--- config.mk ---
export PLATFORM = asap7
export DESIGN_NAME = cdb_arbiter
export DESIGN_NICKNAME = d
export VERILOG_FILES = /design/src/rtl/cdb_arbiter.sv
export SDC_FILE = /design/constraint.sdc
export NUM_CORES = 1
export LEC_CHECK = 0
export ABC_AREA = 1
export BUFFER_PORTS_ARGS = -buffer_cell BUFx2_ASAP7_75t_R
export CORE_ASPECT_RATIO = 0.5
export CORE_UTILIZATION = 50
export CORNER = TC
export DETAILED_ROUTE_END_ITERATION = 16
export PLACE_DENSITY = 0.9
export SLEW_MARGIN = 20
export SYNTH_ARGS = -nofsm -noshare
export SYNTH_HDL_FRONTEND = slang
export SYNTH_SLANG_ARGS = --single-unit
--- constraint.sdc ---
# times in ps, capacitances in fF
create_clock -name clk -period 620 [get_ports clk]
set_clock_uncertainty 20 [all_clocks]
set_input_delay 124 -clock clk [delete_from_list [all_inputs] [get_ports clk]]
set_output_delay 124 -clock clk [all_outputs]
set_load 2 [all_outputs]
--- src/rtl/cdb_arbiter.sv ---
// cdb_arbiter: round-robin arbiter that picks one completed functional-unit
// result per cycle and registers it onto the common data bus.
module cdb_arbiter #(
  parameter  int unsigned NUM_REQ   = 4,
  parameter  int unsigned ROB_IDX_W = 5,
  parameter  int unsigned DATA_W    = 32,
  localparam int unsigned RD_W      = 5,
  localparam int unsigned SRC_W     = $clog2(NUM_REQ)
) (
  input  logic                         clk,
  input  logic                         rst,
  input  logic                         flush,
  input  logic [NUM_REQ-1:0]           req_valid,
  output logic [NUM_REQ-1:0]           req_ready,
  input  logic [NUM_REQ*ROB_IDX_W-1:0] req_rob_idx,
  input  logic [NUM_REQ*RD_W-1:0]      req_rd_addr,
  input  logic [NUM_REQ-1:0]           req_regf_we,
  input  logic [NUM_REQ*DATA_W-1:0]    req_data,
  output logic                         cdb_valid,
  output logic [ROB_IDX_W-1:0]         cdb_rob_idx,
  output logic [RD_W-1:0]              cdb_rd_addr,
  output logic                         cdb_regf_we,
  output logic [DATA_W-1:0]            cdb_data,
  output logic [SRC_W-1:0]             cdb_src
);

  logic [SRC_W-1:0]     rr_ptr;
  logic [SRC_W-1:0]     gnt_idx;
  logic [SRC_W-1:0]     ptr_next;
  logic                 gnt;
  int unsigned          scan;

  logic [ROB_IDX_W-1:0] rob_arr  [NUM_REQ];
  logic [RD_W-1:0]      rd_arr   [NUM_REQ];
  logic [DATA_W-1:0]    data_arr [NUM_REQ];

  // Split the flat per-FU payload buses into indexable arrays.
  always_comb begin
    for (int unsigned i = 0; i < NUM_REQ; i++) begin
      rob_arr[i]  = req_rob_idx[i*ROB_IDX_W +: ROB_IDX_W];
      rd_arr[i]   = req_rd_addr[i*RD_W +: RD_W];
      data_arr[i] = req_data[i*DATA_W +: DATA_W];
    end
  end

  // Round-robin scan from rr_ptr; first valid requester wins. Reset and
  // flush suppress the grant so nothing is consumed in those cycles.
  always_comb begin
    gnt       = 1'b0;
    gnt_idx   = '0;
    scan      = 0;
    req_ready = '0;
    for (int unsigned k = 0; k < NUM_REQ; k++) begin
      scan = (32'(rr_ptr) + k) % NUM_REQ;
      if (!gnt && req_valid[SRC_W'(scan)]) begin
        gnt     = 1'b1;
        gnt_idx = SRC_W'(scan);
      end
    end
    if (rst || flush) begin
      gnt = 1'b0;
    end
    if (gnt) begin
      req_ready[gnt_idx] = 1'b1;
    end
  end

  // Pointer moves one past the winner, wrapping at the last requester.
  always_comb begin
    ptr_next = rr_ptr;
    if (gnt) begin
      ptr_next = (gnt_idx == SRC_W'(NUM_REQ - 1)) ? '0 : gnt_idx + SRC_W'(1);
    end
  end

  // Broadcast register: valid follows the grant; payload holds when idle.
  always_ff @(posedge clk) begin
    if (rst) begin
      rr_ptr      <= '0;
      cdb_valid   <= 1'b0;
      cdb_rob_idx <= '0;
      cdb_rd_addr <= '0;
      cdb_regf_we <= 1'b0;
      cdb_data    <= '0;
      cdb_src     <= '0;
    end else begin
      cdb_valid <= gnt;
      rr_ptr    <= ptr_next;
      if (gnt) begin
        cdb_rob_idx <= rob_arr[gnt_idx];
        cdb_rd_addr <= rd_arr[gnt_idx];
        cdb_regf_we <= req_regf_we[gnt_idx];
        cdb_data    <= data_arr[gnt_idx];
        cdb_src     <= gnt_idx;
      end
    end
  end

endmodule

### Word-level counts from Yosys, hierarchy flattened

Index checks and enable logic that the tools add are counted.

* register bits after elaboration: 48
* bits of input ports: 179
* word-level logic and storage cells: 60

* $add $sub $neg: 4
* magnitude comparators: 7
* equality and inequality tests: 1
* muxes and demuxes: 32
* bitwise logic cells: 1
* reductions and logical operators: 8

Operator list (count)
* $bmux 32 s2: 1
* $mux 32: 2
* $bmux 5 s2: 2
* $mux 5: 4
* $lt 2x3->1 const B: 5
* $mux 1: 11
* $bmux 1 s2: 5
* $mux 2: 5
* $add 2x1->2 const B: 2
* $add 2x2->2 const B: 2
* $logic_and 1x1->1: 4
* $mux 4: 1
* $ge 3x3->1 const B: 1
* $logic_not 1->1: 3
* $not 2->3: 1
* $demux 1 s2: 1
* $eq 2x2->1 const B: 1
* $ge 2x1->1 const B: 1
* $logic_or 1x1->1: 1

### Depth between registers and ports, before layout

Gate-level depths: netlist of the first run.

* depth after elaboration: 17
* gate-level depth with buffers: 15
* gate-level depth less buffers: 12

### Worst setup path after synthesis of the first run

Ideal clock, no wire load.

* path kind: input port to output port
* start point: input req_valid[2]
* end point: output req_ready[3]
* arrival time: 355.5 ps
* required time: 476.0 ps
* setup slack: 120.5 ps
* stages on the path: 11
* path buffers: 1
* path through: INVx1 NOR2x2 NOR2x1 NOR2x1 NOR2x2 NAND2x2 NOR2x1 AOI21x1 INVx2 BUFx4f AND2x2

* word-level cells in the longest chain between the ends: 17
* elaborated cells on any way between the ends: 29
* classes of those cells: 2 x order compare; 20 x mux; 7 x reduce/logical

RTL lines
* from (decl): line 13 `input logic [NUM_REQ-1:0] req_valid,`
* $bmux 1 s2: line 55 `if (!gnt && req_valid[SRC_W'(scan)]) begin`
* $mux 1 (implied by the code): line 55
* $mux 1: line 55
* $logic_not 1->1: line 55
* $logic_and 1x1->1: line 55
* $mux 1: line 55
* $logic_not 1->1: line 55
* $logic_and 1x1->1: line 55
* $mux 1: line 55
* $logic_not 1->1: line 55
* $logic_and 1x1->1: line 55
* $mux 2: line 55
* $lt 2x3->1 (implied by the code) / $ge 2x1->1 (equally long branches): line 64 `req_ready[gnt_idx] = 1'b1;`
* $logic_and 1x1->1 (implied by the code): line 64
* $mux 1 (implied by the code): line 64
* $demux 1 s2: line 64
* $mux 4 (*): line 63 `if (gnt) begin`
* to (decl): line 14 `output logic [NUM_REQ-1:0] req_ready,`

Mark *: on every way between the ends. The rest lies on a longest branch, timed or not. The select of a mux whose other input is x is not followed.

### Final worst setup path of the first run

* start point: register rr_ptr[0]
* end point: output req_ready[2]

* word-level cells in the longest chain between the ends: 17
* elaborated cells on any way between the ends: 32
* classes of those cells: 3 x add/sub; 2 x order compare; 20 x mux; 7 x reduce/logical

RTL lines
* from (decl): line 27 `logic [SRC_W-1:0] rr_ptr;`
* from (signal assigned): line 88 `rr_ptr <= ptr_next;`
* branches (longest 16 deep; another with $lt 2x3->1)
* $mux 4 (*): line 63

Mark *: on every way between the ends. The select of a mux whose other input is x is not followed.

==> flow_summary.yaml, run 1 <==
detailed_routing:
  vias: 6035
  ant_nets: 0
  drt-total-wl_um: 1750
  drc: 0
  drt_iter0_markers: 96
  wire_per_inst_um: 2.00
  vias_per_cell: 6.93
  firstDrtPassIters: 3
timing:
  final_hold_viol_count: 0
  finalCritPeriodShare: 0.913
  fin_crit_ps: 566
  max_clock_freq_ghz: 1.77
  setup_violations: 0
  rsz0062_at_grt: "no"
  report.final.slew_viol_count: 0
  slew_headroom: 0.332
  tightestPinTransition_ps: 214
  fin_tns_setup_ps: 0
finish:
  fin_cells: 871
  nNetsFinal: 990
  synthToLayoutAreaGrowth_pct: 20.8
  antenna_cells: 0
  drive_gt1_frac: 0.371
pwr:
  power.leakage_nw: 67.0
  p_per_area_nw_per_um2: 12500
  ir_drop_v: 0.00720
die:
  start_util: 0.521
  die_w_um: 18.8
  core-area_sq_um: 136
  io_pins: 229
  dieHeight_um: 10.4
  placementRows: 30
  die-area_sq_um: 196
run_status:
  status: "finished, final reports clean"
logic_synthesis:
  syn-num-nets: 796
  synth.ff_latch_count: 48
  yosysTopAreaCell: "DFFHQNx1"
  synth.cell_area_sq_um: 70.9
  synth_area_leaders: "DFFHQNx1 (20%), OAI21x1 (15%), AOI21x1 (13%), NAND2x1 (9.3%), NAND3x1 (7.9%)"
  ys_seq_area_frac: 0.198
  synth_cell_types: 23
  avgSynthCellArea_sq_um: 0.115
  yosys_warnings: 1
  yosys.area.top_type_share: 0.198
  netlist_instances: 617
grt:
  grt_usage: 0.109
  grt_overflow: 0
  grt_pass1_wl_um: 2830
  grt_max_degree: 77
  grt_pass1_vias: 6128
place:
  dp.cells: 864
  gp_congestion: 0.570
  port_buffers: 228
  dp_hpwl_um: 1370
clocking:
  worstSkewPairLatency_ps: 58
  clk_pin_slew_worst_paths_ps: 28
  numCtsBuffers: 5
  cts_root_buffer: "BUFx4"
  cts_tree: "built"
  cts_max_path_buffers: 2
  cts.repair.resized: 0
  numClockSinks: 48
  cts_max_level: 2
  post-cts-setup-buffers: 0
  cts_hold_buf: 0
critical_path:
  rr_endpoint: "cdb_rd_addr[3]"
  worstPathRequired_ps: 476
  r2r_cells: 13
  crit_fanout: 14
  end_kind: "output pin"
  r2r_start: "rr_ptr[0]"
  cp_data_arrival_time_ps: 422
  critPathKind: "reg2out"
  r2r_setup_slack_ps: 117
  critPathLaunchType: "flop"
min_path:
  hp-class: "reg2reg"
  holdPathEnd: "cdb_data[1]"
  whs_path_depth: 2
  hp-start: "cdb_data[1]"
job:
  drv_cap: 0
==> registers in the layout (all words and copies together), names as in the netlist <==
name / cells
cdb_rob_idx: 5
cdb_data: 32
cdb_valid: 1
cdb_src: 2
cdb_regf_we: 1
rr_ptr: 2
cdb_rd_addr: 5
==> worst max-delay path by stage <==
stage,slack (ps),end,from,cells past startpoint
2_1_floorplan,121,req_ready[3],req_valid[2],11
3_3_place_gp,94,cdb_data[23],req_valid[2],13
3_5_place_dp,90,cdb_data[23],req_valid[2],13
4_1_cts,52,req_ready[2],rr_ptr[0],12
5_1_grt,34,req_ready[2],rr_ptr[0],12
6_report,54,req_ready[2],rr_ptr[0],12
==> Yosys cell counts (all sizes together) <==
master and n:
INV 71, BUF 55, XOR2 1, OAI21 93
NAND2 79, AOI21 80, OAI22 1, AND2 37
AND3 34, AO21 35, AOI211 10, NOR2 35
NAND3 35, DFFHQN 48, OA21 2, NOR3 1
==> critical path, stage by stage, from the launching register on <==
cell and delay [ps]:
DFFHQNx1 52, BUFx3 38, INVx2 34, NAND2x1 21
NAND2x1 16, NOR2x1 25, NAND2x1 20, AND3x1 34
BUFx3 40, AND2x2 31, NAND2x1 15, INVx1 11
BUFx2 21
==> cell usage in the layout, fill, tap and decap left out, drive strengths merged <==
cell    Yosys  routed
INV        71      71
DFFHQN     48      48
BUF        55     249
NOR3        1       1
NOR2       35      35
AOI211     10      10
AND2       37      37
AOI21      80      80
OA21        2       2
OAI21      93      93
OAI22       1       1
AND3       34      34
AO21       35      35
XOR2        1       1
NAND2      79      79
NAND3      35      35
==> power breakdown <==
group	internal, W	switching (W)	total [W]
Combinational	0.000296	0.000581	0.000878
Clock	0.0000206	0.0000303	0.0000510
Sequential	0.000131	0.00000980	0.000141
Total	0.000448	0.000622	0.00107
==> final cells by class <==
class | instances | area (sq um)
inverter | 71 | 3.19
sequential | 48 | 14.0
multi-input combinational | 443 | 47.9
clock buffer | 7 | 0.744
tap | 60 | 1.75
timing repair buffer | 242 | 18.0
fill | 761 | 50.4
==> per-stage QoR <==
step	power [W]	setup WS, ps	util	instance area, sq um	hold WS (ps)
2_1_floorplan	0.000987	121	-	70.9	44.4
3_3_place_gp	0.00101	93.6	0.624	84.8	45.4
3_5_place_dp	0.00102	89.9	0.624	84.8	46.0
4_1_cts	0.00107	51.8	0.629	85.6	45.9
5_1_grt	0.00112	34.4	0.629	85.6	47.5
6_report	0.00107	53.7	0.629	85.6	45.6
==> logic make-up (layout without fill, tap and decap cells) <==
logic type / after synthesis / after routing / synth area share
xor+xnor: 1 / 1 / 0.00247
compound gates: 221 / 221 / 0.358
simple gates: 221 / 221 / 0.316
buf+inv: 126 / 320 / 0.127
flops: 48 / 48 / 0.198
==> per-layer routing <==
| layer | wire (um) | track usage | vias up | part of all wire |
|---|---|---|---|---|
| M1 | - | - | 2411 | - |
| M4 | 140 | 0.0299 | 195 | 0.080 |
| M7 | 0 | 0 | - | 0 |
| M5 | 215 | 0.0746 | 2 | 0.12 |
| M3 | 818 | 0.217 | 392 | 0.47 |
| M6 | 0 | 0 | 0 | 0 |
| M2 | 571 | 0.214 | 3035 | 0.33 |
Note: power is estimated with default switching activity, not from simulation.
==> inputs of run 2 (changes only) <==
Clock period 620 ps to 635 ps, I/O delays scaled along.
==> flow_summary.yaml, run 2 (synthesis results as in run 1) <==
run_status:
  status: "finished, final reports clean"
finish:
  nNetsFinal: 991
  antenna_cells: 0
  largest_reg_flops: 32
  reg.largest.list: "cdb_data: 32 flops, cdb_rd_addr: 5 flops, cdb_rob_idx: 5 flops"
  synthToLayoutAreaGrowth_pct: 21.7
  regMostFlops: "cdb_data"
  post-route-util: 0.634
  drive_gt1_frac: 0.373
  nFillCells: 729
  final_common_cell: "BUFx2"
  final_cell_mix: "BUFx2 (228), OAI21x1 (93), AOI21x1 (80), NAND2x1 (75), INVx1 (65)"
timing:
  report.final.slew_viol_count: 0
  tightestPinTransition_ps: 264
  setup_violations: 0
  fin_crit_ps: 582
  slew_headroom: 0.174
  fin_tns_setup_ps: 0
  final_hold_viol_count: 0
  rsz0062_at_grt: "no"
  max_clock_freq_ghz: 1.72
  finalCritPeriodShare: 0.916
critical_path:
  crit_fanout: 8
  critPathLaunchType: "flop"
  path_cells: "BUFx3, AND2x2, NOR2x1, NOR2x1, NOR2x2, NAND2x2, NOR2x1, AOI21x1, INVx2, NAND2x1, INVx1, BUFx2"
  end_kind: "output pin"
  crit_slowest_cell: "DFFHQNx1"
  cp_data_arrival_time_ps: 435
  cp_slowest_stage_delay_ps: 93
  path_common_cell: "NOR2x1"
  worstPathRequired_ps: 488
  cp.buffers_inverters: 4
  crit_family: "simple AND/OR/NAND/NOR gates"
  critPathKind: "reg2out"
pwr:
  p_comb_frac: 0.804
  internal-power_w: 0.000454
  power.leakage_nw: 68.3
  seqPwrFrac: 0.131
  ir_drop_v: 0.00673
  p_clk_frac: 0.065
  p_switching_w: 0.000616
  p_per_area_nw_per_um2: 12400
  power.share.switching: 0.576
min_path:
  hp-class: "reg2reg"
clocking:
  cts_hold_buf: 0
  post-cts-setup-buffers: 0
  cts_max_path_buffers: 2
  numClockSinks: 48
  cts_root_buffer: "BUFx4"
  cts_max_level: 2
  cts.repair.resized: 0
  clk_pin_slew_worst_paths_ps: 31
  numCtsBuffers: 5
  cts_tree: "built"
  worstSkewPairLatency_ps: 59
die:
  dieHeight_um: 10.4
  placementRows: 30
  io_pins: 229
  die_w_um: 18.8
  die-area_sq_um: 196
  start_util: 0.521
  core-area_sq_um: 136
detailed_routing:
  wire_per_inst_um: 2.02
  drt-total-wl_um: 1770
  vias_per_cell: 7.10
  drt_iter0_markers: 125
  firstDrtPassIters: 4
  drc: 0
  vias: 6199
  ant_nets: 0
place:
  dp_hpwl_um: 1390
  gp_congestion: 0.561
  port_buffers: 228
job:
  drv_cap: 0
grt:
  grt_usage: 0.110
  grt_overflow: 0
  grt_max_degree: 77
  grt_pass1_vias: 6262
  grt_pass1_wl_um: 2840
==> run 2: cell types whose count changed in the layout (fill, tap and decap cells not counted) <==
cell    previous run  this run
BUFx4f             2         0
BUFx6f             3         5
BUFx10             0         1
BUFx24             0         1
BUFx3             11        10
INVx3              0         1
==> run 2: tightest hold or removal path: cells and delay by family (launching register included) <==
kind | cells | cell delay [ps]
DFF | 1 | 52
AOI/OAI and AO/OA | 1 | 21
buffers and inverters | 1 | 10
==> run 2: final cells by class <==
type                    count  area [sq um]  area share
clock inverters             1        0.0729    0.000845
repair buffers            243          18.2       0.211
inverters                  71          3.19      0.0370
multi-input cells         443          47.9       0.555
clock buffers               7          1.15      0.0134
well taps                  60          1.75      0.0203
flip-flops and latches     48          14.0       0.162
==> run 2: path summary, 6_finish.rpt <==
path | startpoint | endpoint | slack [ps] | depth (start not counted)
worst min register to register | cdb_src[0] | cdb_src[0] | 45 | 2
worst max register to register | rr_ptr[0] | cdb_data[3] | 156 | 10
worst max-delay path | rr_ptr[0] | req_ready[2] | 53 | 12
worst min-delay path | cdb_src[0] | cdb_src[0] | 45 | 2
==> run 2: power groups by stage <==
stage / Combinational (W) / Sequential, W / Clock (W)
finish: 0.000860 / 0.000140 / 0.0000693
global route: 0.000900 / 0.000142 / 0.0000729
CTS: 0.000859 / 0.000141 / 0.0000701
detailed placement: 0.000858 / 0.000145 / 0
global placement: 0.000847 / 0.000144 / 0
floorplan: 0.000823 / 0.000141 / 0
==> run 2: layer usage <==
layer  wire [um]  vias up  global-route usage
M7             0        -                   0
M6             0        0                   0
M5           217        0              0.0774
M4           136      205              0.0301
M3           839      413               0.224
M2           573     3167               0.209
M1             -     2414                   -
==> run 2: stage by stage <==
stage / area, sq um / cells / power [W] / hold WS, ps / setup slack, ps
6_report: 86.3 / 873 / 0.00107 / 45.3 / 53.1
4_1_cts: 86.3 / 873 / 0.00107 / 45.7 / 52.9
2_1_floorplan: 70.9 / 617 / 0.000964 / 44.4 / 130
3_3_place_gp: 85.0 / 865 / 0.000991 / 45.6 / 113
3_5_place_dp: 85.0 / 865 / 0.00100 / 46.1 / 102
5_1_grt: 86.3 / 873 / 0.00111 / 47.9 / 36.3
==> inputs of run 3 (changes only) <==
Settings changed: BUFFER_PORTS_ARGS -buffer_cell BUFx2_ASAP7_75t_R to -buffer_cell BUFx3_ASAP7_75t_R.
==> flow_summary.yaml, run 3 (synthesis results as in run 1) <==
timing:
  final_hold_viol_count: 0
  rsz0062_at_grt: "no"
  fin_tns_setup_ps: 0
  fin_crit_ps: 600
  finalCritPeriodShare: 0.944
  report.final.slew_viol_count: 0
  max_clock_freq_ghz: 1.67
  setup_violations: 0
  slew_headroom: 0.196
  tightestPinTransition_ps: 257
finish:
  drive_gt1_frac: 0.373
  final_common_cell: "BUFx3"
  fin_cells: 874
  fin_area_sq_um: 89.3
  post-route-util: 0.657
  nNetsFinal: 992
  antenna_cells: 0
  regMostFlops: "cdb_data"
  reg.largest.list: "cdb_data: 32 flops, cdb_rd_addr: 5 flops, cdb_rob_idx: 5 flops"
  nFillCells: 730
  final_cell_mix: "BUFx3 (239), OAI21x1 (93), AOI21x1 (80), NAND2x1 (75), INVx1 (65)"
  largest_reg_flops: 32
  synthToLayoutAreaGrowth_pct: 26.0
pwr:
  power.leakage_nw: 76.3
  p_clk_frac: 0.050
  seqPwrFrac: 0.131
  ir_drop_v: 0.00652
  internal-power_w: 0.000455
  p_per_area_nw_per_um2: 12000
  p_comb_frac: 0.818
  p_switching_w: 0.000616
  power.share.switching: 0.575
  power.total_w: 0.00107
grt:
  grt_pass1_vias: 6141
  use_m3: 0.226
  grt_max_degree: 77
  grt_pass1_wl_um: 2900
  grt_use_m2: 0.220
  grt_usage: 0.113
  grt_overflow: 0
  top_usage_layer: "M3"
  grt.m4_usage: 0.0336
critical_path:
  cp_slowest_stage_delay_ps: 98
  worstSetupPathDepth: 11
  cp.buffers_inverters: 4
  path_common_cell: "NAND2x1"
  r2r_start: "rr_ptr[0]"
  crit_slowest_cell: "DFFHQNx1"
  rr_endpoint: "cdb_data[6]"
  cp_data_arrival_time_ps: 453
  worstPathRequired_ps: 488
  end_kind: "output pin"
  critPathKind: "reg2out"
  crit_family: "flip-flops"
  critPathLaunchType: "flop"
  r2r_setup_slack_ps: 135
  r2r_cells: 11
  path_cells: "BUFx3, XOR2x1, INVx2, NAND2x1, NAND2x1, OAI21x1, OAI21x1, AND2x2, NAND2x1, INVx1, BUFx3"
  crit_fanout: 9
detailed_routing:
  vias: 6175
  firstDrtPassIters: 4
  vias_per_cell: 7.07
  drc: 0
  ant_nets: 0
  drt-total-wl_um: 1790
  drt_iter0_markers: 97
  wire_per_inst_um: 2.05
min_path:
  holdPathEnd: "cdb_data[11]"
  hp-start: "cdb_data[11]"
  hp-class: "reg2reg"
  whs_path_depth: 2
run_status:
  status: "finished, final reports clean"
clocking:
  numClockSinks: 48
  worstSkewPairLatency_ps: 58
  cts_max_level: 2
  clk_pin_slew_worst_paths_ps: 27
  cts_max_path_buffers: 2
  cts_tree: "built"
  cts_hold_buf: 0
  post-cts-setup-buffers: 0
  cts.repair.resized: 0
  cts_root_buffer: "BUFx4"
  numCtsBuffers: 5
die:
  core-area_sq_um: 136
  io_pins: 229
  dieHeight_um: 10.4
  die_w_um: 18.8
  placementRows: 30
  die-area_sq_um: 196
  start_util: 0.521
job:
  drv_cap: 0
place:
  gp_congestion: 0.565
  dp_hpwl_um: 1410
  dp.cells: 866
  port_buffers: 228
  place_area_sq_um: 88.5
[run 3: stage by stage]
step | hold WS [ps] | setup WS (ps)
floorplan | 44.4 | 130
detailed placement | 46.3 | 105
finish | 46.1 | 35.3
CTS | 45.9 | 36.2
global route | 47.9 | 16.9
global placement | 46.0 | 117
[run 3: power by group through the flow]
stage	Combinational (W)	Sequential (W)	Clock [W]
finish	0.000877	0.000141	0.0000536
global route	0.000919	0.000142	0.0000570
CTS	0.000877	0.000141	0.0000548
detailed placement	0.000877	0.000145	0
global placement	0.000865	0.000145	0
floorplan	0.000823	0.000141	0
[run 3: worst max-delay path by stage]
stage	startpoint	slack, ps	end
floorplan	req_valid[2]	130	req_ready[3]
global placement	rr_ptr[0]	117	req_ready[2]
detailed placement	rr_ptr[0]	105	req_ready[2]
CTS	rr_ptr[0]	36	req_ready[2]
global route	rr_ptr[0]	17	req_ready[2]
finish	rr_ptr[0]	35	req_ready[2]
[run 3: final cells by class]
type | count | area (sq um) | share of cell area
Clock buffer | 7 | 0.787 | 0.00881
Clock inverter | 1 | 0.0729 | 0.000816
Inverter | 71 | 3.19 | 0.0357
Multi-Input combinational cell | 443 | 47.9 | 0.536
Sequential cell | 48 | 14.0 | 0.157
Tap cell | 60 | 1.75 | 0.0196
Timing Repair Buffer | 244 | 21.6 | 0.242
[run 3: metal layers]
layer | routed length [um] | vias to the layer above | part of all wire
M4 | 135 | 193 | 0.076
M3 | 857 | 385 | 0.48
M6 | 0 | 2 | 0
M5 | 213 | 4 | 0.12
M7 | 0 | - | 0
M2 | 581 | 3175 | 0.32
M1 | - | 2416 | -
[run 3: tightest hold or removal path, delay by kind of cell, from the launching register on]
family          cells  cell delay (ps)
compound gates      2               29
flops               1               54
